## src/rtl/traffic_sequencer.sv

```systemverilog
// Timed Moore sequencer for a main/side/pedestrian junction.
// A prescaler produces timing ticks and each state is held for a whole number of ticks.
module traffic_sequencer #(
    parameter int unsigned TICK_DIV = 50000000,
    parameter int unsigned MAIN_MIN = 10,
    parameter int unsigned YEL_T    = 3,
    parameter int unsigned ALLRED_T = 1,
    parameter int unsigned SIDE_T   = 8,
    parameter int unsigned WALK_T   = 6
) (
    input  logic       clk,
    input  logic       rst_n,
    input  logic       side_car,
    input  logic       walk_btn,
    output logic [6:0] light_signals,
    output logic [2:0] state_o,
    output logic       tick_o
);

    typedef enum logic [2:0] {
        MAIN_GREEN  = 3'd0,
        MAIN_YELLOW = 3'd1,
        ALL_RED_A   = 3'd2,
        SIDE_GREEN  = 3'd3,
        SIDE_YELLOW = 3'd4,
        WALK        = 3'd5,
        ALL_RED_B   = 3'd6
    } state_t;

    localparam int unsigned   PW       = $clog2(TICK_DIV);
    localparam logic [PW-1:0] PRE_LAST = PW'(TICK_DIV - 1);

    logic [PW-1:0] prescaler;
    logic          tick;
    logic [1:0]    side_sync;
    logic [1:0]    walk_sync;
    logic          side_s;
    logic          walk_s;
    logic          side_pending;
    logic          walk_pending;
    state_t        state;
    state_t        next_state;
    logic [7:0]    timer;
    logic          at_last;
    logic          step;
    logic          enter_side;
    logic          enter_walk;

    // Last timer value of each state; the timer counts 0..D-1 ticks.
    function automatic logic [7:0] dur_m1(input state_t s);
        case (s)
            MAIN_GREEN:              dur_m1 = 8'(MAIN_MIN - 1);
            MAIN_YELLOW, SIDE_YELLOW: dur_m1 = 8'(YEL_T - 1);
            SIDE_GREEN:              dur_m1 = 8'(SIDE_T - 1);
            WALK:                    dur_m1 = 8'(WALK_T - 1);
            default:                 dur_m1 = 8'(ALLRED_T - 1);
        endcase
    endfunction

    // Lamp pattern {Rm,Ym,Gm,Rs,Ys,Gs,W}; anything unknown shows all-red.
    function automatic logic [6:0] lamps(input state_t s);
        case (s)
            MAIN_GREEN:  lamps = 7'h18;
            MAIN_YELLOW: lamps = 7'h28;
            SIDE_GREEN:  lamps = 7'h42;
            SIDE_YELLOW: lamps = 7'h44;
            WALK:        lamps = 7'h49;
            default:     lamps = 7'h48;
        endcase
    endfunction

    assign tick    = (prescaler == PRE_LAST);
    assign tick_o  = tick;
    assign side_s  = side_sync[1];
    assign walk_s  = walk_sync[1];
    assign at_last = (timer == dur_m1(state));
    assign step    = tick && at_last;
    assign state_o = state;

    // NOTE: sequential state uses non-blocking assignments so every flop samples pre-edge values.
    always_ff @(posedge clk or negedge rst_n) begin
        if (!rst_n) begin
            prescaler <= '0;
            side_sync <= '0;
            walk_sync <= '0;
        end else begin
            prescaler <= tick ? '0 : prescaler + PW'(1);
            side_sync <= {side_sync[0], side_car};
            walk_sync <= {walk_sync[0], walk_btn};
        end
    end

    // NOTE: next_state gets a default before the case so no path leaves it unassigned (no latch).
    always_comb begin
        next_state = state;
        case (state)
            MAIN_GREEN:  if (step && (side_pending || walk_pending)) next_state = MAIN_YELLOW;
            MAIN_YELLOW: if (step) next_state = ALL_RED_A;
            ALL_RED_A:   if (step) next_state = walk_pending ? WALK : SIDE_GREEN;
            SIDE_GREEN:  if (step) next_state = SIDE_YELLOW;
            SIDE_YELLOW: if (step) next_state = ALL_RED_B;
            WALK:        if (step) next_state = ALL_RED_B;
            ALL_RED_B:   if (step) next_state = MAIN_GREEN;
            default:     next_state = ALL_RED_B;
        endcase
    end

    assign enter_side = (next_state == SIDE_GREEN) && (state != SIDE_GREEN);
    assign enter_walk = (next_state == WALK) && (state != WALK);

    always_ff @(posedge clk or negedge rst_n) begin
        if (!rst_n) begin
            state         <= ALL_RED_B;
            timer         <= 8'd0;
            light_signals <= 7'h48;
            side_pending  <= 1'b0;
            walk_pending  <= 1'b0;
        end else begin
            state         <= next_state;
            light_signals <= lamps(next_state);
            // MAIN_GREEN idling at its minimum keeps the timer saturated at the last value.
            if (next_state != state) begin
                timer <= 8'd0;
            end else if (tick && !at_last) begin
                timer <= timer + 8'd1;
            end
            if (enter_side) begin
                side_pending <= 1'b0;
            end else if (side_s && state != SIDE_GREEN && state != SIDE_YELLOW) begin
                side_pending <= 1'b1;
            end
            if (enter_walk) begin
                walk_pending <= 1'b0;
            end else if (walk_s && state != WALK) begin
                walk_pending <= 1'b1;
            end
        end
    end

endmodule

```

## config.mk

```make
export PLATFORM = ihp-sg13g2
export DESIGN_NAME = traffic_sequencer
export DESIGN_NICKNAME = d
export VERILOG_FILES = /design/src/rtl/traffic_sequencer.sv
export SDC_FILE = /design/constraint.sdc
export NUM_CORES = 1
export LEC_CHECK = 0
export ABC_AREA = 1
export BUFFER_PORTS_ARGS = -buffer_cell sg13g2_buf_1
export CORE_MARGIN = 25
export CORE_UTILIZATION = 40
export CTS_CLUSTER_SIZE = 7
export DETAILED_ROUTE_END_ITERATION = 7
export PLACE_DENSITY_LB_ADDON = 0.05
export SLEW_MARGIN = 20
export SYNTH_ARGS = -nofsm -noshare
export SYNTH_HDL_FRONTEND = slang
export SYNTH_SLANG_ARGS = --single-unit
export TNS_END_PERCENT = 30
```

## constraint.sdc

```tcl
create_clock -name clk -period 3.2 [get_ports clk]
set_input_delay 0.64 -clock clk [delete_from_list [all_inputs] [get_ports clk]]
set_output_delay 0.64 -clock clk [all_outputs]
set_load 0.1 [all_outputs]
```

==> metrics.yaml <==
status: "finished, final reports clean"
max-slew-margin-rel_pct: 83.17
seq_area_frac_synth_pct: 56.27
crit_fanout: 5
fp.dieW_microns: 154.3
clockRootBuffer: "buf_4"
numClockSinks: 50
synth_area_per_cell_sq_um: 16.00
drv_cap: 0
postCtsSetupRepairBufs: 0
clock_latency_ns: 0.24
max-vdd-ir-drop_mv: 2.956
finalSetupViolations: 0
crit_path_end_kind: "output port"
yosys_warnings: 1
hold_viol_final: 0
gp_congestion: 0.4822
drv_slew: 0
r2r_slack_ns: 1.03
synth_cells: 272
port_buffers: 14
fin_ws_ns: 0.8763
synth_top_area_share_pct: 56.27
core-area_sq_um: 10580
worst_slew_pin_slew_ns: 0.4220
grt_pass1_vias: 1882
syn2layout_area_growth_pct: 6.878
rsz0062_at_grt: "false"
synth_compound_area_share_pct: 5.668
power_per_cell_area_nw_per_um2: 235.0
synth_comb_area_leader: "simple AND/OR/NAND/NOR gates"
drt_pass1_iterations: 4
r2r_cells: 15
ctsHoldBuffers: 0
cts_buffers: 9
required_ns: 2.56
htreeDepth: 3
synth-seq-cells: 50
final_net_count: 308
yosys.area.top_type: "dfrbpq_1"
grt_max_degree: 9
setup_tns_ns: 0
fp-row-count: 27
worstHoldStart: "side_sync[0]"
drv_fanout: 0
whs_path_depth: 0
leakagePower_nw: 381.9
fin_crit_sh_pct: 72.61
nFillCells: 653
syn_nets: 276
cts_buffer_depth: 2
routed-via-count: 1760
ant_nets: 0
fin_util_pct: 43.96
clk_pin_slew_ns: 0.05
pre_cts_ws_ns: 0.9998
multi_input_area_sq_um: 1617
routedWlPerCell_microns: 20.45
fp.dieArea_sq_um: 23810
yosys-top-cells-area: "dfrbpq_1 (56%), nor2_1 (6.7%), inv_1 (5.4%), nand2_1 (4.3%), xnor2_1 (3.7%)"
wirelength_mm: 6.298
period_minus_slack_ns: 2.324
synth.distinct_cells: 23
diodes: 0
hp-class: "reg2reg"
fmax_ghz: 0.4304
crit_arrival_ns: 1.68
worst_setup_path_start_kind: "register"
seqCellArea_sq_um: 2449
synth.area.mux_share_pct: 0
initialDrtViolationCount: 101
grt_usage_pct: 3.979
r2r_start: "prescaler[0]"
reg2reg_to: "timer[4]"
io_pins: 15
antenna_found_initial: 0
place_hpwl_mm: 4.895
layout-drive-gt1-share_pct: 6.818
hold_path_end: "side_sync[1]"
grt_pass1_wl_mm: 10.69
cts_resized: 0
fin_skew_ns: 0.008935
synth-simple-area-share_pct: 26.47
via_per_inst: 5.714
start_util_pct: 41.14
synth-xor-area-share_pct: 5.002
overflow: 0
dieHeight_microns: 154.3
cts_tree: "built"
crit_type: "reg2out"
tap_cells: 0
synth.cell_area_sq_um: 4353
drc: 0
-- sequential cells by signal, summed over array words and instances, names as in the netlist --
signal and count:
light_signals 7, prescaler 26, side_pending 1, side_sync 2
walk_pending 1, walk_sync 2, timer 8, state_o 3
-- layout make-up --
class,instances,area share [%]
clock buffer,9,2.808
clock inverter,6,0.7020
inverter,45,5.343
multi-input combinational,174,34.75
sequential,50,52.65
timing repair buffer,24,3.744
-- cell families after synthesis --
kind of cell,after synthesis
AO/OA/AOI/OAI,27
XOR/XNOR,15
buffers and inverters,48
flip-flops,50
AND/OR/NAND/NOR,132
-- worst max-delay path by stage --
stage	cells after the start	start	to	slack [ns]
final	7	prescaler[0]	tick_o	0.88
after global placement	15	prescaler[0]	timer[5]	1.06
after detailed placement	15	prescaler[0]	timer[4]	1.0
after CTS	7	prescaler[0]	tick_o	0.83
after floorplan	16	state_o[0]	timer[5]	1.27
after global routing	7	prescaler[0]	tick_o	0.60
-- cells in the mapped netlist --
master,number
dfrbpq_1,50
and2_1,4
nor2_1,40
xnor2_1,11
nor4_1,4
buf_8,1
xor2_1,4
buf_1,2
a21oi_1,16
nor2_2,1
nor3_1,15
inv_1,43
nand3_1,16
nor2b_2,1
a22oi_1,1
nand2_1,26
o21ai_1,10
nor2b_1,6
nand4_1,8
nor3_2,6
nand2_2,2
inv_2,2
nand2b_1,3
-- per-stage QoR --
stage                     cells  area [sq um]  hold slack (ns)  power, mW
after floorplan             272          4353           0.1836     0.8463
after global placement      293          4489           0.1846     0.8563
after detailed placement    293          4489           0.1842     0.8564
after CTS                   308          4652           0.1999      1.103
after global routing        308          4652           0.2040      1.128
final                       308          4652           0.1990      1.093
-- power breakdown --
part / switching (mW) / internal, mW
sequential: 0.000308 / 0.833
combinational: 0.00871 / 0.00204
clock: 0.139 / 0.109
total: 0.148 / 0.945
-- critical path: stages (launching register included) --
cell,delay (ns)
dfrbpq_1,0.22
nand2_2,0.08
nor3_2,0.13
nand4_1,0.25
inv_1,0.12
nand3_1,0.25
inv_2,0.06
buf_1,0.35
-- cells in the final DEF, fill, tap and decap left out, types with 6 or more instances in the layout --
cell and count:
a21oi_1 16, buf_1 24, buf_4 9, dfrbpq_1 50, inv_1 49, nand2_1 26
nand3_1 16, nand4_1 8, nor2_1 40, nor2b_1 6, nor3_1 15, nor3_2 6
o21ai_1 10, xnor2_1 11
-- routing by layer --
metal	up-vias	routed length [microns]	GRT usage (%)
Metal3	10	3003	6.630
Metal1	983	-	-
Metal2	767	3250	9.609
Metal5	-	0	0
Metal4	0	44	0
No activity file was read; power rests on OpenSTA's default activity.
